### src/rtl/seq_divider.sv
// seq_divider: sequential restoring divider for unsigned operands, one
// quotient bit per clock, with a start/busy/done handshake.
//
// Ports:
//   clock        rising-edge clock
//   reset        asynchronous active-high reset; forces IDLE, clears outputs
//   start        request, sampled only in IDLE
//   dividend     unsigned dividend, captured on the accepted start
//   divisor      unsigned divisor, captured on the accepted start
//   busy         high while in RUN or DONE
//   done         one-cycle pulse when quotient/remainder are valid
//   quotient     unsigned quotient, held until replaced by the next result
//   remainder    unsigned remainder, held until replaced by the next result
//   div_by_zero  divisor was zero (only with DIV_ZERO_DETECT_EN)
//
// Optional feature macro: DIV_ZERO_DETECT_EN. When defined, a zero divisor
// bypasses RUN and reports all-ones / dividend with div_by_zero set one
// cycle after acceptance. When undefined, div_by_zero is tied to 0 and a
// zero divisor runs the normal algorithm.

module seq_divider #(
  parameter int unsigned WIDTH = 4
) (
  input  logic             clock,
  input  logic             reset,
  input  logic             start,
  input  logic [WIDTH-1:0] dividend,
  input  logic [WIDTH-1:0] divisor,
  output logic             busy,
  output logic             done,
  output logic [WIDTH-1:0] quotient,
  output logic [WIDTH-1:0] remainder,
  output logic             div_by_zero
);

  localparam int unsigned CNT_W = $clog2(WIDTH + 1);

  typedef enum logic [1:0] {S_IDLE, S_RUN, S_DONE} state_t;

  state_t             state_q, state_d;
  logic [WIDTH-1:0]   r_q, r_d;      // partial remainder (always < divisor)
  logic [WIDTH-1:0]   q_q, q_d;      // dividend shifting out / quotient in
  logic [WIDTH-1:0]   dvs_q, dvs_d;
  logic [CNT_W-1:0]   cnt_q, cnt_d;
  logic               busy_q, busy_d;
  logic               done_q, done_d;
  logic [WIDTH-1:0]   quo_q, quo_d;
  logic [WIDTH-1:0]   rem_q, rem_d;
  logic [WIDTH:0]     r_sh;
  logic [WIDTH-1:0]   q_sh;
`ifdef DIV_ZERO_DETECT_EN
  logic               dz_q, dz_d;
  logic               pend_q, pend_d;  // zero-divisor result to load in DONE
`endif

  // State and datapath registers
  always_ff @(posedge clock or posedge reset) begin
    if (reset) begin
      state_q <= S_IDLE;
      r_q     <= '0;
      q_q     <= '0;
      dvs_q   <= '0;
      cnt_q   <= '0;
      busy_q  <= 1'b0;
      done_q  <= 1'b0;
      quo_q   <= '0;
      rem_q   <= '0;
`ifdef DIV_ZERO_DETECT_EN
      dz_q    <= 1'b0;
      pend_q  <= 1'b0;
`endif
    end else begin
      state_q <= state_d;
      r_q     <= r_d;
      q_q     <= q_d;
      dvs_q   <= dvs_d;
      cnt_q   <= cnt_d;
      busy_q  <= busy_d;
      done_q  <= done_d;
      quo_q   <= quo_d;
      rem_q   <= rem_d;
`ifdef DIV_ZERO_DETECT_EN
      dz_q    <= dz_d;
      pend_q  <= pend_d;
`endif
    end
  end

  // Next-state and shift/subtract step
  always_comb begin
    state_d = state_q;
    r_d     = r_q;
    q_d     = q_q;
    dvs_d   = dvs_q;
    cnt_d   = cnt_q;
    busy_d  = busy_q;
    done_d  = 1'b0;
    quo_d   = quo_q;
    rem_d   = rem_q;
`ifdef DIV_ZERO_DETECT_EN
    dz_d    = dz_q;
    pend_d  = pend_q;
`endif
    // Shift the next dividend bit into the (WIDTH+1)-bit partial remainder
    r_sh = {r_q, q_q[WIDTH-1]};
    q_sh = {q_q[WIDTH-2:0], 1'b0};

    case (state_q)
      S_IDLE: begin
        if (start) begin
          dvs_d   = divisor;
          q_d     = dividend;
          r_d     = '0;
          cnt_d   = CNT_W'(WIDTH);
          busy_d  = 1'b1;
          state_d = S_RUN;
`ifdef DIV_ZERO_DETECT_EN
          dz_d    = 1'b0;
          if (divisor == '0) begin
            pend_d  = 1'b1;
            state_d = S_DONE;
          end
`endif
        end
      end
      S_RUN: begin
        if (r_sh >= {1'b0, dvs_q}) begin
          r_d = WIDTH'(r_sh - {1'b0, dvs_q});
          q_d = q_sh | WIDTH'(1);
        end else begin
          r_d = r_sh[WIDTH-1:0];
          q_d = q_sh;
        end
        cnt_d = cnt_q - CNT_W'(1);
        if (cnt_q == CNT_W'(1)) begin
          quo_d   = q_d;
          rem_d   = r_d;
          done_d  = 1'b1;
          state_d = S_DONE;
        end
      end
      S_DONE: begin
`ifdef DIV_ZERO_DETECT_EN
        if (pend_q) begin
          // q_q still holds the untouched dividend
          quo_d  = '1;
          rem_d  = q_q;
          dz_d   = 1'b1;
          done_d = 1'b1;
          pend_d = 1'b0;
        end else begin
          state_d = S_IDLE;
          busy_d  = 1'b0;
        end
`else
        state_d = S_IDLE;
        busy_d  = 1'b0;
`endif
      end
      default: begin
        state_d = S_IDLE;
        busy_d  = 1'b0;
      end
    endcase
  end

  assign busy      = busy_q;
  assign done      = done_q;
  assign quotient  = quo_q;
  assign remainder = rem_q;
`ifdef DIV_ZERO_DETECT_EN
  assign div_by_zero = dz_q;
`else
  assign div_by_zero = 1'b0;
`endif

endmodule

### config.mk
export PLATFORM = ihp-sg13g2
export DESIGN_NAME = seq_divider
export DESIGN_NICKNAME = d
export VERILOG_FILES = /design/src/rtl/seq_divider.sv
export SDC_FILE = /design/constraint.sdc
export NUM_CORES = 1
export LEC_CHECK = 0
export BUFFER_PORTS_ARGS = -buffer_cell sg13g2_buf_2
export CAP_MARGIN = 15
export CORE_UTILIZATION = 61
export CTS_CLUSTER_DIAMETER = 40
export CTS_CLUSTER_SIZE = 5
export DETAILED_ROUTE_END_ITERATION = 16
export PLACE_DENSITY = 0.94
export SLEW_MARGIN = 20
export SYNTH_ARGS = -nofsm -noshare
export SYNTH_HDL_FRONTEND = slang
export SYNTH_SLANG_ARGS = --single-unit
### constraint.sdc
create_clock -name clock -period 1.8 [get_ports clock]
set_input_delay 0.18 -clock clock [delete_from_list [all_inputs] [get_ports clock]]
set_output_delay 0.18 -clock clock [all_outputs]
set_load 0.05 [all_outputs]
### ihp-sg13g2_excerpts/config.mk
# From ihp-sg13g2/config.mk (excerpt)
# The design's config.mk overrides what is set with ?=.
export DONT_USE_CELLS += \
sg13g2_lgcp_1 \
sg13g2_sighold \
sg13g2_slgcp_1 \
sg13g2_dfrbp_2
export IO_PLACER_V ?= Metal2
export IO_PLACER_H ?= Metal3
export CORE_MARGIN ?= 17.5
export PLACE_DENSITY ?= 0.65
export MIN_ROUTING_LAYER    ?= Metal2
export MAX_ROUTING_LAYER    ?= Metal5
### ihp-sg13g2_excerpts/tech.lef
# From ihp-sg13g2/lef/sg13g2_tech.lef (excerpt)
LAYER Metal1
  TYPE ROUTING ;
  DIRECTION HORIZONTAL ;
  PITCH 0.42 ;
  WIDTH 0.16 ;
END Metal1
LAYER Metal2
  TYPE ROUTING ;
  DIRECTION VERTICAL ;
  PITCH 0.48 ;
  WIDTH 0.20 ;
END Metal2
LAYER Metal3
  TYPE ROUTING ;
  DIRECTION HORIZONTAL ;
  PITCH 0.42 ;
  WIDTH 0.20 ;
END Metal3
LAYER Metal4
  TYPE ROUTING ;
  DIRECTION VERTICAL ;
  PITCH 0.48 ;
  WIDTH 0.20 ;
END Metal4
LAYER Metal5
  TYPE ROUTING ;
  DIRECTION HORIZONTAL ;
  PITCH 0.42 ;
  WIDTH 0.20 ;
END Metal5
# From ihp-sg13g2/lef/sg13g2_stdcell.lef (excerpt)
SITE CoreSite
  CLASS CORE ;
  SIZE 0.48 BY 3.78 ;
END CoreSite
### ihp-sg13g2_excerpts/setRC.tcl
# From ihp-sg13g2/setRC.tcl (excerpt)
# Resistance in kohm and capacitance in pF, per um of wire. Final timing uses extracted values instead.
set_layer_rc -layer Metal2 -resistance 2.53519E-03 -capacitance 1.69121E-04
set_layer_rc -layer Metal3 -resistance 1.54329E-03 -capacitance 1.82832E-04
set_layer_rc -layer Metal4 -resistance 6.31424E-04 -capacitance 1.66454E-04
set_layer_rc -layer Metal5 -resistance 6.84051E-04 -capacitance 8.57431E-05
set_wire_rc -signal -resistance 2.07259E-03 -capacitance 1.73072E-04
set_wire_rc -clock -resistance 2.48603E-03 -capacitance 1.44812E-04
### ihp-sg13g2_excerpts/cells.lib
/* Parts of the Liberty data used for synthesis and timing (excerpt, values as in the source). It
   holds, for a selection of cell families, the type with the most instances after synthesis (run
   1). It also covers part of the worst setup path after layout (run 1). Delay tables are given for
   some arcs of that path. Where several tables fit an arc's edges, the slowest sets its delay;
   tables that set no delay on this path are left out. Further tables are examples, with their first
   few index points only. Other cells, attributes and tables are omitted. */
/* ihp-sg13g2/lib/sg13g2_stdcell_typ_1p20V_25C.lib */
library (sg13g2_stdcell_typ_1p20V_25C) {
  delay_model : table_lookup;
  capacitive_load_unit (1,pf);
  leakage_power_unit : "1pW";
  time_unit : "1ns";
  voltage_unit : "1V";
  nom_temperature : 25;
  nom_voltage : 1.2;
  operating_conditions (sg13g2_stdcell_typ_1p20V_25C) {
    process : 1;
    temperature : 25;
    voltage : 1.2;
  }
  lu_table_template (TIMING_DELAY_7x7ds1) {
    variable_1 : input_net_transition;
    variable_2 : total_output_net_capacitance;
  }
  power_lut_template (passive_POWER_7x1ds1) {
    variable_1 : input_transition_time;
  }
  cell (sg13g2_dfrbpq_1) {
    area : 48.9888;
    cell_leakage_power : 510.516;
    pin (Q) {
      direction : "output";
      function : "IQ";
      max_capacitance : 0.3;
      timing () {
        related_pin : "CLK";
        timing_sense : non_unate;
        timing_type : rising_edge;
        cell_rise (TIMING_DELAY_7x7ds1) {
          index_1 ("0.0186, 0.0966, 0.174, 0.3294, 0.6408, 1.263, 2.5074");
          index_2 ("0.001, 0.0234, 0.039, 0.0648, 0.108, 0.18, 0.3");
          values ( \
            "0.156312, 0.221556, 0.264872, 0.336742, 0.456284, 0.655461, 0.98727", \
            "0.193883, 0.259702, 0.303134, 0.374646, 0.494267, 0.693571, 1.02603", \
            "0.219552, 0.28525, 0.328671, 0.400172, 0.519756, 0.718981, 1.05283", \
            "0.258003, 0.323679, 0.367198, 0.438686, 0.558207, 0.75734, 1.0894", \
            "0.313349, 0.378983, 0.422406, 0.494019, 0.613563, 0.812697, 1.14462", \
            "0.389671, 0.455303, 0.498808, 0.570266, 0.689911, 0.889149, 1.22102", \
            "0.492522, 0.55849, 0.601935, 0.673454, 0.793027, 0.992345, 1.32417" \
          );
        }
      }
    }
    pin (CLK) {
      direction : "input";
      capacitance : 0.00276968;
      internal_power () {
        rise_power (passive_POWER_7x1ds1) {
          index_1 ("0.0186, 0.0966");
          values ( \
            "0.0110468, 0.0106605" \
          );
        }
      }
    }
    pin (D) {
      direction : "input";
      capacitance : 0.00141962;
    }
    pin (RESET_B) {
      direction : "input";
      capacitance : 0.00508666;
    }
    ff (IQ,IQN) {
      clear : "RESET_B'";
      clocked_on : "CLK";
      next_state : "D";
    }
  }
  cell (sg13g2_inv_1) {
    area : 5.4432;
    cell_leakage_power : 63.0032;
    pin (Y) {
      direction : "output";
      function : "!(A)";
      max_capacitance : 0.3;
    }
    pin (A) {
      direction : "input";
      capacitance : 0.00286745;
    }
  }
  cell (sg13g2_mux2_1) {
    area : 18.144;
    pin (X) {
      direction : "output";
      function : "(!S*A0)+(S*A1)";
      max_capacitance : 0.3;
      timing () {
        related_pin : "S";
        timing_sense : negative_unate;
        timing_type : combinational;
        when : "(A0 * !A1)";
        cell_rise (TIMING_DELAY_7x7ds1) {
          index_1 ("0.0186, 0.0966, 0.174, 0.3294, 0.6408, 1.263, 2.5074");
          index_2 ("0.001, 0.0234, 0.039, 0.0648, 0.108, 0.18, 0.3");
          values ( \
            "0.115562, 0.184804, 0.228487, 0.300162, 0.420002, 0.619189, 0.950864", \
            "0.148863, 0.218209, 0.261906, 0.333675, 0.453421, 0.652689, 0.984593", \
            "0.169573, 0.238893, 0.282511, 0.354227, 0.473924, 0.673092, 1.00505", \
            "0.198968, 0.268352, 0.312032, 0.383808, 0.503451, 0.702602, 1.03451", \
            "0.239616, 0.309238, 0.352924, 0.424786, 0.544443, 0.743686, 1.07545", \
            "0.291374, 0.361519, 0.405289, 0.477068, 0.596893, 0.796155, 1.12786", \
            "0.354329, 0.426147, 0.46997, 0.541779, 0.661602, 0.861093, 1.19323" \
          );
        }
      }
    }
    pin (A0) {
      direction : "input";
      capacitance : 0.00278055;
    }
    pin (A1) {
      direction : "input";
      capacitance : 0.00288461;
    }
    pin (S) {
      direction : "input";
      capacitance : 0.00505031;
    }
  }
  cell (sg13g2_nand2_1) {
    area : 7.2576;
    cell_leakage_power : 81.2456;
    pin (Y) {
      direction : "output";
      function : "!(A*B)";
      max_capacitance : 0.3;
    }
    pin (A) {
      direction : "input";
      capacitance : 0.00288593;
    }
    pin (B) {
      direction : "input";
      capacitance : 0.00297812;
    }
  }
  cell (sg13g2_nand2b_2) {
    area : 14.5152;
    pin (Y) {
      direction : "output";
      function : "!(!A_N*B)";
      max_capacitance : 0.6;
      timing () {
        related_pin : "A_N";
        timing_sense : positive_unate;
        timing_type : combinational;
        cell_rise (TIMING_DELAY_7x7ds1) {
          index_1 ("0.0186, 0.0966, 0.174, 0.3294, 0.6408, 1.263, 2.5074");
          index_2 ("0.001, 0.0468, 0.078, 0.1296, 0.216, 0.36, 0.6");
          values ( \
            "0.0679004, 0.13623, 0.179769, 0.251552, 0.371601, 0.570745, 0.902864", \
            "0.107314, 0.176272, 0.219833, 0.291523, 0.411156, 0.610886, 0.943022", \
            "0.133942, 0.204032, 0.247426, 0.319054, 0.438709, 0.63826, 0.970171", \
            "0.172589, 0.24539, 0.288625, 0.359612, 0.479198, 0.677945, 1.0105", \
            "0.227716, 0.306691, 0.349367, 0.420226, 0.53914, 0.737793, 1.06937", \
            "0.300297, 0.393859, 0.437776, 0.508459, 0.626295, 0.824276, 1.15468", \
            "0.395982, 0.512954, 0.56183, 0.633135, 0.750151, 0.946037, 1.2761" \
          );
        }
      }
    }
    pin (A_N) {
      direction : "input";
      capacitance : 0.00219968;
    }
    pin (B) {
      direction : "input";
      capacitance : 0.00561566;
    }
  }
  cell (sg13g2_o21ai_1) {
    area : 9.072;
    cell_leakage_power : 126.64;
    pin (Y) {
      direction : "output";
      function : "!((A1+A2)*B1)";
      max_capacitance : 0.3;
    }
    pin (A1) {
      direction : "input";
      capacitance : 0.00337155;
    }
    pin (A2) {
      direction : "input";
      capacitance : 0.0033406;
    }
    pin (B1) {
      direction : "input";
      capacitance : 0.00320963;
    }
  }
}
Word level (Yosys, flattened, before mapping)
Index checks and enable logic that the tools add are counted.

Bits in registers: 27. Input port bits: 11. Output and inout port bits: 11. Word-level logic and storage cells: 39.

Add/sub/neg operators: 2. Order comparisons: 1. Equality and inequality tests: 4. Muxes and demuxes: 15. Bitwise logic cells: 1. Reduce and logical (&&, ||, !) cells: 7.

Operators with widths (number): $pmux 4 s2 (2); $mux 4 (3); $reduce_and 2->1 (5); $pmux 3 s2 (1); $ge 5x4->1 (1); $mux 1 (4); $mux 2 (2); $ne 2x2->1 const B (2); $pmux 2 s2 (1); $sub 4x4->4 (1); $eq 3x1->1 const B (1); $mux 3 (1); $sub 3x1->3 const B (1); $eq 2x1->1 const B (1); $logic_not 2->1 (1); $pmux 1 s2 (1); $reduce_bool 2->1 (1); $not 1->1 (1).

Logic depth before layout (Yosys ltp)
Gate-level depths: netlist (run 1).

Depth in word-level cells: 3. Gate-level depth with buffers: 7. Depth with buffers taken out: 7.

Worst setup path after synthesis (run 1)
No wires, ideal clock.

Path kind: reg-to-reg. Start: register q_q[3]. End: register r_q[0]. Library setup time: 0.127 ns. Arrival: 1.008 ns. Required time: 1.673 ns. Path slack: 0.665 ns. Cell stages (with the launch flop): 7. Buffers on the path: 0. Clock period less this slack: 1.135 ns. Path through: dfrbpq_1 > nand2b_2 > o21ai_1 > nand4_1 > nand4_1 > mux2_1 > nand3b_1.

Longest elaborated chain between the ends: 3. Elaborated cells between the ends (all ways): 4. Those cells by class: add/sub: 1; order compare: 1; mux: 2.

RTL lines: from (decl) (line 42) `logic [WIDTH-1:0] q_q, q_d;`; from (signal assigned) (line 75) `q_q <= q_d;`; $sub 4x4->4 or $ge 5x4->1 (tied branches) (line 128, 127); $mux 4 * (line 127) `if (r_sh >= {1'b0, dvs_q}) begin`; $pmux 4 s2 * (line 108) `case (state_q)`; to (signal assigned) (line 74) `r_q <= r_d;`; to (decl) (line 41) `logic [WIDTH-1:0] r_q, r_d;`.

Every way passes the cells marked *; elsewhere a longest branch is shown, timed or not. A chain may end at the register's enable or synchronous reset.

Final worst setup path (run 1)
Start: register q_q[3]. End: register rem_q[0] (netlist: remainder[0]).

Longest elaborated chain between the ends: 2. Elaborated cells between the ends (all ways): 3. Those cells by class: add/sub: 1; order compare: 1; mux: 1.

RTL lines: $sub 4x4->4 or $ge 5x4->1 (tied branches) (line 128, 127); $mux 4 * (line 127); to (signal assigned) (line 81) `rem_q <= rem_d;`; to (decl) (line 48) `logic [WIDTH-1:0] rem_q, rem_d;`.

Marked as above.

Cells and area after synthesis (run 1), for the excerpt's cell types
Cells by type: dfrbpq_1 (number 27, total area 1322.7 sq um); nand2_1 (number 17, total area 123.4 sq um); o21ai_1 (number 16, total area 145.2 sq um); inv_1 (number 12, total area 65.3 sq um); mux2_1 (number 10, total area 181.4 sq um); nand2b_2 (number 1, total area 14.5 sq um); types not in the excerpt (22) (number 80, total area 821.5 sq um); all cells (number 163, total area 2674.0 sq um).

Worst setup path after layout (run 1), arc by arc
Extracted parasitics: loads include the wires, and delays are computed at the effective capacitance, not at the whole load.

Path kind: reg-to-reg. Clock arrival at the launching flip-flop: 0.2113 ns.

Arcs: dfrbpq_1 (timing arc CLK to Q, transitions rise to rise, input wire delay 0.0000 ns, slew at the input 0.0773 ns, fanout 6, load 0.0266 pF, arc delay 0.2590 ns); nand2b_2 (timing arc A_N to Y, transitions rise to rise, input wire delay 0.0006 ns, slew at the input 0.1139 ns, fanout 6, load 0.0240 pF, arc delay 0.1478 ns); o21ai_1 (timing arc A2 to Y, transitions rise to fall, input wire delay 0.0003 ns, slew at the input 0.0658 ns, fanout 4, load 0.0148 pF, arc delay 0.1159 ns); nand4_1 (timing arc C to Y, transitions fall to rise, input wire delay 0.0001 ns, slew at the input 0.1061 ns, fanout 1, load 0.0050 pF, arc delay 0.0809 ns); nand4_1 (timing arc C to Y, transitions rise to fall, input wire delay 0.0000 ns, slew at the input 0.0578 ns, fanout 6, load 0.0301 pF, arc delay 0.3249 ns); mux2_1 (timing arc S to X, transitions fall to rise, input wire delay 0.0006 ns, slew at the input 0.3500 ns, fanout 1, load 0.0044 pF, arc delay 0.2123 ns); nand4_1 (timing arc B to Y, transitions rise to fall, input wire delay 0.0000 ns, slew at the input 0.0394 ns, fanout 1, load 0.0056 pF, arc delay 0.1148 ns).

Arrival: 1.4687 ns. Required time: 1.8780 ns. Path slack: 0.4093 ns.

==> flow_metrics.tcl, run 1 <==
set metrics [dict create \
    worst_setup_path_start_kind "register" \
    io_pins 22 \
    finalCritPeriodShare 0.773 \
    swShare 0.356 \
    worstMarginPinSlew_ns 0.508 \
    fin_skew_ns 0.00720 \
    drt_pass1_iterations 4 \
    synth.top_cells.by_area "dfrbpq_1 (49%), mux2_1 (6.8%), o21ai_1 (5.4%), nand2_1 (4.6%), a22oi_1 (4.5%)" \
    netlist.area_leader.share 0.495 \
    grt_pass1_vias 1237 \
    start_util 0.633 \
    power_frac_clock 0.065 \
    hold_ws_ns 0.131 \
    syn-cell-area_mm2 0.00267 \
    post_drt_wl_per_cell_um 23.6 \
    numCtsBuffers 5 \
    drv_fanout 0 \
    wirelength_um 4580 \
    grt_pass1_wl_um 7550 \
    portBuffers 20 \
    clk_latency_ns 0.21 \
    antenna_left 0 \
    synth_comb_area_leader "simple AND/OR/NAND/NOR gates" \
    crit_required_ns 1.88 \
    synthXorXnorAreaFrac 0.0109 \
    slew_violations 0 \
    synth_seq_cells 27 \
    cts_root_buf "buf_2" \
    rows 17 \
    antennaDiodeCount 0 \
    synthMuxAreaShare 0.0679 \
    grt_max_degree 9 \
    synth.net_count 174 \
    gr-total-overflow 0 \
    maxCapViolCount 0 \
    synth_cell_types 28 \
    nWellTaps 0 \
    switching_power_uw 956 \
    cts_tree "built" \
    first_iter_violations 138 \
    nNetsFinal 206 \
    drive_above_1_share 0.155 \
    p_int_mw 1.73 \
    route.detailed.drc 0 \
    holdPathStages 3 \
    yosysTopAreaCell "dfrbpq_1" \
    core_area_mm2 0.00423 \
    ctsResizeCount 0 \
    rr_worst_depth 6 \
    rsz0062_at_grt "false" \
    seqPwrFrac 0.507 \
    setup_viol 0 \
    dieArea_mm2 0.0102 \
    yosys.area_share.simple 0.221 \
    dieWidth_um 101 \
    status "complete, no violations" \
    power_frac_comb 0.428 \
    ys_seq_area_frac 0.495 \
    setup_tns_ns 0 \
    critPathKind "register to register" \
    drt-vias-per-instance 6.29 \
    synthCells 163 \
    period_minus_slack_ns 1.39 \
    syn2layout_area_growth_pct 8.75 \
    cts_max_path_buffers 2 \
    crit_fanout 6 \
    hold_viol_final 0 \
    clkTransAtPathRegs_ns 0.08 \
    powerDensity_mw_per_mm2 924 \
    hpwl_um 3600 \
    static-leakage-power_nw 97.6 \
    hold_path_class "primary input to register" \
    cts_sinks 27 \
    vias 1220 \
    place_congestion 0.484 \
    die_h_um 101 \
    relSlewSlack 0.798 \
    ys.warnings.count 1 \
    fmax_mhz 719 \
    cts_hold_buf 0 \
    cts_setup_buffers 0 \
    end_kind "register" \
    track_usage 0.0662 \
    vdd_ir_drop_max_uv 4240 \
    syn_area_per_cell_um2 16.4 \
    arrival_ns 1.47 \
    synth_compound_area_frac 0.142 \
    cts_max_level 2 \
    antenna_found_initial 0 \
]
==> Yosys cell counts <==
cell type / n
nor2_1: 10
or2_1: 2
buf_1: 2
nand3_1: 7
nand2_1: 17
mux2_1: 10
dfrbpq_1: 27
inv_1: 12
a21oi_1: 7
buf_2: 2
a22oi_1: 11
nor2b_1: 11
nand2_2: 1
nand3b_1: 1
nand4_1: 5
xnor2_1: 2
o21ai_1: 16
nand2b_2: 1
tielo: 1
a21o_1: 3
nor3_1: 3
and3_1: 2
buf_8: 2
or4_1: 2
inv_8: 1
a221oi_1: 1
nor2_2: 1
and2_1: 3
==> power groups by stage <==
stage          clock (mW)  sequential (mW)  combinational [mW]
2_1_floorplan           0             1.49               0.769
3_3_place_gp            0             1.37                1.10
3_5_place_dp            0             1.38                1.14
4_1_cts             0.180             1.36                1.15
5_1_grt             0.201             1.39                1.27
6_report            0.175             1.36                1.15
==> critical path, stage by stage, from the launching register on <==
cell and delay [ns]:
dfrbpq_1 0.26, nand2b_2 0.15, o21ai_1 0.12, nand4_1 0.08, nand4_1 0.32, mux2_1 0.21
nand4_1 0.11
==> layout make-up <==
| cell class | instances | area [µm²] |
|---|---|---|
| flip-flops and latches | 27 | 1320 |
| repair buffers | 31 | 263 |
| multi-input cells | 116 | 1180 |
| clock inverters | 1 | 5.44 |
| fillers | 202 | 1320 |
| tie cells | 1 | 7.26 |
| clock buffers | 5 | 45.4 |
| inverters | 13 | 83.5 |
==> state kept, by name, indices dropped and copies added (netlist names) <==
register,count
done,1
cnt_q,3
dvs_q,4
busy,1
r_q,4
remainder,4
quotient,4
q_q,4
state_q,2
==> cell families (layout without fill, tap and decap cells) <==
logic type                Yosys count  count (layout)
DFF                                27              27
other                               1               1
AOI/OAI and AO/OA                  38              38
xor gates and xnor gates            2               2
buffers and inverters              19              50
muxes                              10              10
and+or+nand+nor                    66              66
==> metal layers <==
layer	global-route usage	up-vias	routed length (µm)
Metal2	0.190	533	2490
Metal4	0	0	224
Metal1	-	649	-
Metal3	0.0888	38	1870
Metal5	0	-	0
==> final timing paths <==
check / start / slack [ns] / end
worst max-delay path: q_q[3] / 0.41 / remainder[0]
worst min-delay path: divisor[3] / 0.13 / dvs_q[3]
worst max register to register: q_q[3] / 0.41 / remainder[0]
worst min register to register: q_q[1] / 0.31 / q_q[1]
max in group asynchronous: reset / 1.10 / r_q[0]
min in group asynchronous: reset / 0.21 / q_q[3]
==> stage by stage <==
stage / setup slack [ns] / utilization / power (mW) / instances / cell area (µm²)
6_report: 0.409 / 0.688 / 2.69 / 194 / 2910
5_1_grt: 0.285 / 0.688 / 2.86 / 194 / 2910
4_1_cts: 0.412 / 0.688 / 2.69 / 194 / 2910
3_5_place_dp: 0.457 / 0.676 / 2.52 / 188 / 2860
3_3_place_gp: 0.445 / 0.676 / 2.46 / 188 / 2860
2_1_floorplan: 0.665 / - / 2.26 / 163 / 2670
==> placed cells by master, fill, tap and decap left out, drive strengths merged <==
master,n
inv,14
tielo,1
nand2,18
dfrbpq,27
a221oi,1
and3,2
a21oi,7
or4,2
a22oi,11
mux2,10
nand3b,1
nor2b,11
nor3,3
buf,36
o21ai,16
nand2b,1
and2,3
xnor2,2
a21o,3
nand3,7
nand4,5
nor2,11
or2,2
Note: power is estimated with default switching activity, not from simulation.
==> run 2: changes to the inputs <==
--- a/config.mk
+++ b/config.mk
@@ -5,13 +5,14 @@
 export SDC_FILE = /design/constraint.sdc
 export NUM_CORES = 1
 export LEC_CHECK = 0
+export ABC_AREA = 1
 export BUFFER_PORTS_ARGS = -buffer_cell sg13g2_buf_2
 export CAP_MARGIN = 15
-export CORE_UTILIZATION = 61
+export CORE_UTILIZATION = 50
 export CTS_CLUSTER_DIAMETER = 40
 export CTS_CLUSTER_SIZE = 5
 export DETAILED_ROUTE_END_ITERATION = 16
-export PLACE_DENSITY = 0.94
+export PLACE_DENSITY = 0.85
 export SLEW_MARGIN = 20
 export SYNTH_ARGS = -nofsm -noshare
 export SYNTH_HDL_FRONTEND = slang
==> constraint.sdc (replaced) <==
create_clock -name clock -period 1.15 [get_ports clock]
set_input_delay 0.115 -clock clock [delete_from_list [all_inputs] [get_ports clock]]
set_output_delay 0.115 -clock clock [all_outputs]
set_load 0.05 [all_outputs]
==> run 2 against run 1 <==
  * Routed wire length decreased by 15%
  * Die area rose by 2.8%
  * Sequential cell count stayed put
  * Fmax up 30%
  * Via count decreased by 14%
  * Global-route usage fell by 1.1 points
  * Register-to-register slack got worse by 0.33 ns
  * Hold slack got worse by 0.062 ns
  * Cell count shrank 9.3%
  * First-iteration DRC count decreased by 47%
  * Power rose by 44%
  * Sequential share of layout area grew 6.0 points
  * Critical endpoint is now remainder[2]
  * Largest cell class unchanged
==> flow_metrics.tcl, run 2 <==
set metrics [dict create \
    status "complete, no violations" \
    grt_pass1_wl_um 6310 \
    core_area_mm2 0.00432 \
    seqPwrFrac 0.533 \
    period_minus_slack_ns 1.07 \
    synth_commonest_cells "dfrbpq_1 (27), nand2_1 (26), inv_1 (18), nand3_1 (10)" \
    fin_skew_ns 0.00766 \
    drt_pass1_iterations 4 \
    crit_path_max_incr_delay_ns 0.21 \
    swShare 0.350 \
    placed_area_mm2 0.00251 \
    syn_area_per_cell_um2 16.0 \
    switching_power_mw 1.35 \
    vias 1048 \
    antennaDiodeCount 0 \
    crit_chain "inv_2 > nor2_2 > o21ai_1 > nand2_1 > nand2_2 > nand2_2 > nand2_2 > inv_2 > nand2b_1 > nand3_1 > nand2_1" \
    end_kind "register" \
    syn-cell-area_mm2 0.00229 \
    rows 17 \
    synth.net_count 154 \
    die_h_um 103 \
    cts_tree "built" \
    crit_required_ns 1.24 \
    place_congestion 0.459 \
    rsz0062_at_grt "false" \
    antenna_found_initial 0 \
    arrival_ns 1.16 \
    route.detailed.drc 0 \
    finalWorstSetupSlack_ns 0.0822 \
    hold_viol_final 0 \
    io_pins 22 \
    placed_cells 169 \
    syn2layout_area_growth_pct 12.5 \
    cts_max_level 2 \
    final_common_cell "nand2_1" \
    design_area_mm2 0.00257 \
    setup_viol 0 \
    cp_common_cell "nand2_2" \
    layout_common_cells "nand2_1 (26), dfrbpq_1 (25), buf_2 (25)" \
    nNetsFinal 188 \
    drv_fanout 0 \
    ys.warnings.count 1 \
    netlist.area_leader.share 0.578 \
    p_int_mw 2.51 \
    synthCells 143 \
    clk_latency_ns 0.21 \
    worstMarginPinSlew_ns 0.232 \
    maxCapViolCount 0 \
    portBuffers 20 \
    synth_cell_types 22 \
    power_frac_comb 0.396 \
    crit_fanout 5 \
    instances_no_fill 176 \
    hpwl_um 3130 \
    vdd_ir_drop_max_uv 16000 \
    ys.flop_type "dfrbpq_1" \
    first_iter_violations 73 \
    grt_max_degree 9 \
    cts_hold_buf 0 \
    power_frac_clock 0.071 \
    drt-vias-per-instance 5.95 \
    critical_path.slowest_cell "dfrbpq_2" \
    yosysMostFrequentCell "dfrbpq_1" \
    powerDensity_mw_per_mm2 1500 \
    yosysTopAreaCell "dfrbpq_1" \
    worst_setup_path_start_kind "register" \
    cts_root_buf "buf_2" \
    cts_max_path_buffers 2 \
    setup_tns_ns 0 \
    start_util 0.530 \
    wirelength_um 3870 \
    numCtsBuffers 5 \
    cts_sinks 27 \
    dieArea_mm2 0.0105 \
    nWellTaps 0 \
    static-leakage-power_nw 124 \
    clkTransAtPathRegs_ns 0.08 \
    synth.top_cells.by_area "dfrbpq_1 (58%), nand2_1 (8.2%), inv_1 (4.3%), nand3_1 (4.0%), a21oi_1 (3.6%)" \
    relSlewSlack 0.908 \
    grt_pass1_vias 1035 \
    fmax_mhz 937 \
    dieWidth_um 103 \
    track_usage 0.0550 \
    ys_seq_area_frac 0.578 \
    critPathKind "register to register" \
    place_ws_ns 0.117 \
    gr-total-overflow 0 \
    drive_above_1_share 0.205 \
    finalCritPeriodShare 0.928 \
    post_drt_wl_per_cell_um 22.0 \
    slew_violations 0 \
    synth_seq_cells 27 \
    antenna_left 0 \
    hold_path_class "primary input to register" \
]
[run 2: cell count changes in the layout (fill, tap and decap cells not counted), moves of 3 or more]
cell / before / now
nand4_1: 5 / 0
nand3_1: 7 / 10
nand2_1: 17 / 26
o21ai_1: 16 / 9
nor2b_1: 11 / 1
inv_2: 0 / 4
mux2_1: 10 / 0
nand2b_1: 0 / 4
and2_1: 3 / 0
inv_1: 13 / 19
a22oi_1: 11 / 2
[run 2: logic make-up after synthesis]
| logic type | Yosys count | share of synthesized area |
|---|---|---|
| flops | 27 | 0.578 |
| compound gates | 24 | 0.105 |
| other cells | 1 | 0.00317 |
| buf+inv | 27 | 0.0730 |
| xor+xnor | 4 | 0.0254 |
| simple gates | 60 | 0.215 |
[run 2: critical path, delay by kind of cell, from the launching register on]
| family | cells | cell delay (ns) |
|---|---|---|
| flip-flops | 1 | 0.21 |
| buffers and inverters | 2 | 0.09 |
| AND/OR/NAND/NOR | 8 | 0.49 |
| AO/OA/AOI/OAI | 1 | 0.16 |
[run 2: power groups by stage]
stage / Sequential [mW] / Clock [mW] / Combinational [mW]
2_1_floorplan: 2.28 / 0 / 0.894
3_3_place_gp: 2.06 / 0 / 1.43
3_5_place_dp: 2.08 / 0 / 1.50
4_1_cts: 2.05 / 0.287 / 1.51
5_1_grt: 2.09 / 0.321 / 1.69
6_report: 2.06 / 0.275 / 1.53
[run 2: metrics by stage]
stage	util	hold slack [ns]	power (mW)
5_1_grt	0.596	0.0455	4.10
4_1_cts	0.593	0.0556	3.85
2_1_floorplan	-	0.229	3.18
6_report	0.596	0.0683	3.86
3_3_place_gp	0.581	0.261	3.49
3_5_place_dp	0.581	0.275	3.58
[run 2: layout make-up]
class	count	area, µm²
Clock buffer	5	45.4
Tie cell	1	7.26
Inverter	22	127
Clock inverter	1	5.44
Multi-Input combinational cell	88	795
Timing Repair Buffer	32	269
Fill cell	216	1740
Sequential cell	27	1330
[run 2: path summary, 6_finish.rpt]
path	from	endpoint	slack (ns)	cells past startpoint
min in group asynchronous	reset	dvs_q[2]	0.22	2
max reg2reg	dvs_q[0]	remainder[2]	0.08	11
min	divisor[0]	dvs_q[0]	0.07	3
min reg2reg	remainder[0]	remainder[0]	0.30	2
max	dvs_q[0]	remainder[2]	0.08	11
max in group asynchronous	reset	busy	0.62	3
[run 2: timing repair]
action                                  in CTS  in global routing
setup buffers                                0                  1
hold endpoints to repair                     0                  0
resized for setup                            0                  3
endpoints found under the setup margin       0                  3
[run 2: per-layer routing]
metal,global-route usage,routed length (µm),vias to the layer above,share of wire
Metal1,-,-,544,-
Metal2,0.153,2130,469,0.55
Metal3,0.0778,1570,35,0.41
Metal4,0,171,0,0.044
Metal5,0,0,-,0
==> run 3: changes to the inputs <==
--- a/config.mk
+++ b/config.mk
@@ -5,14 +5,13 @@
 export SDC_FILE = /design/constraint.sdc
 export NUM_CORES = 1
 export LEC_CHECK = 0
-export ABC_AREA = 1
 export BUFFER_PORTS_ARGS = -buffer_cell sg13g2_buf_2
 export CAP_MARGIN = 15
-export CORE_UTILIZATION = 50
+export CORE_UTILIZATION = 51
 export CTS_CLUSTER_DIAMETER = 40
 export CTS_CLUSTER_SIZE = 5
 export DETAILED_ROUTE_END_ITERATION = 16
-export PLACE_DENSITY = 0.85
+export PLACE_DENSITY = 0.84
 export SLEW_MARGIN = 20
 export SYNTH_ARGS = -nofsm -noshare
 export SYNTH_HDL_FRONTEND = slang
==> run 3 against run 2 <==
  * Critical path depth is 4 lower
  * Worst setup slack worse by 0.18 ns
  * Fmax is 15% lower
  * Sequential cell count stayed put
  * Sequential share of layout area is 9.1 points lower
  * Die area is 9.5% higher
  * Global-route usage is 0.95 points higher
  * First-iteration DRC count is 55% higher
  * Largest cell class unchanged
  * Cell count is 22% higher
  * Clock-buffer cell count stayed put
  * The flow now finishes with violations (negative setup slack)
==> flow_metrics.tcl, run 3 (synthesis gave the netlist of run 1 again) <==
set metrics [dict create \
    status "finished with violations" \
    violations "negative setup slack" \
    hold_viol_final 0 \
    die_h_um 107 \
    cts_max_path_buffers 2 \
    worst_setup_path_start_kind "register" \
    finalWorstSetupSlack_ns -0.101 \
    arrival_ns 1.33 \
    static-leakage-power_nw 128 \
    hpwl_um 3870 \
    cts_tree "built" \
    relSlewSlack 0.901 \
    dieArea_mm2 0.0115 \
    dieWidth_um 107 \
    period_minus_slack_ns 1.25 \
    start_util 0.546 \
    rows 18 \
    antennaDiodeCount 0 \
    antenna_left 0 \
    clkTransAtPathRegs_ns 0.05 \
    drt-vias-per-instance 6.24 \
    numCtsBuffers 5 \
    io_pins 22 \
    end_kind "register" \
    slew_violations 0 \
    wirelength_um 4990 \
    crit_fanout 6 \
    drt_pass1_iterations 4 \
    vias 1335 \
    setup_viol 8 \
    cts_max_level 2 \
    nNetsFinal 226 \
    finalCritPeriodShare 1.09 \
    critPathKind "register to register" \
    worstMarginPinSlew_ns 0.248 \
    route.detailed.drc 0 \
    nWellTaps 0 \
    clk_latency_ns 0.20 \
    grt_max_degree 9 \
    cts_root_buf "buf_4" \
    grt_pass1_wl_um 8140 \
    p_total_mw 4.57 \
    rsz0062_at_grt "true" \
    fmax_mhz 800 \
    fin_skew_ns 0.00514 \
    syn2layout_area_growth_pct 16.9 \
    layout_common_cells "dfrbpq_1 (26), buf_1 (26), buf_2 (22)" \
    place_congestion 0.462 \
    powerDensity_mw_per_mm2 1460 \
    cts_hold_buf 0 \
    crit_required_ns 1.23 \
    track_usage 0.0645 \
    antenna_found_initial 0 \
    core_area_mm2 0.00490 \
    gr-total-overflow 0 \
    drv_fanout 0 \
    post_drt_wl_per_cell_um 23.3 \
    maxCapViolCount 0 \
    design_area_mm2 0.00313 \
    drive_above_1_share 0.173 \
    portBuffers 20 \
    grt_pass1_vias 1328 \
    hold_path_class "primary input to register" \
    placed_area_mm2 0.00299 \
    first_iter_violations 113 \
    setup_tns_ns -0.419 \
    cts_sinks 27 \
    vdd_ir_drop_max_uv 7650 \
]
==> run 3: routing by layer <==
layer,GRT usage,vias to the layer above,routed length [µm]
Metal3,0.0905,49,2020
Metal4,0,0,250
Metal5,0,-,0
Metal1,-,692,-
Metal2,0.178,594,2710
==> run 3: layout make-up <==
| type | count | area, µm² |
|---|---|---|
| inverter | 13 | 83.5 |
| tie | 1 | 7.26 |
| clock inverter | 1 | 5.44 |
| multi-input combinational | 116 | 1190 |
| sequential | 27 | 1320 |
| clock buffer | 5 | 72.6 |
| fill | 252 | 1770 |
| timing repair buffer | 51 | 441 |
==> run 3: repair_timing <==
action / 4_1_cts / 5_1_grt
gates resized for setup: 2 / 2
pin swaps: 6 / 10
setup buffers: 6 / 14
endpoints found under the setup margin: 6 / 10
==> run 3: critical path, cell delays in order, from the launching register on <==
cell and delay, ns:
dfrbpq_1 0.19, nand2b_2 0.14, buf_1 0.09, o21ai_1 0.04, nand4_1 0.17, xnor2_1 0.20
mux2_1 0.20, mux2_1 0.11
==> run 3: per-stage QoR <==
| step | setup slack [ns] | instances | utilization | hold WS (ns) |
|---|---|---|---|---|
| 6_report | -0.101 | 214 | 0.638 | 0.0722 |
| 5_1_grt | -0.169 | 214 | 0.638 | 0.0635 |
| 4_1_cts | -0.0235 | 215 | 0.637 | 0.0694 |
| 3_5_place_dp | -0.0928 | 203 | 0.610 | 0.282 |
| 3_3_place_gp | -0.0487 | 203 | 0.610 | 0.277 |
| 2_1_floorplan | 0.0151 | 163 | - | 0.211 |
==> run 3: path summary, 6_finish.rpt <==
| check | from | depth (start not counted) | slack, ns | endpoint |
|---|---|---|---|---|
| worst max-delay path | q_q[3] | 7 | -0.10 | remainder[3] |
| worst min-delay path | divisor[2] | 3 | 0.07 | dvs_q[2] |
| worst max register to register | q_q[3] | 7 | -0.10 | remainder[3] |
| worst min register to register | busy | 2 | 0.30 | busy |
| max in group asynchronous | reset | 4 | 0.62 | quotient[1] |
| min in group asynchronous | reset | 2 | 0.22 | quotient[3] |
==> run 3: report_power, final <==
part           total (mW)  switching [mW]  internal [mW]
sequential           2.12           0.230           1.89
clock               0.363           0.200          0.164
combinational        2.09            1.18          0.913
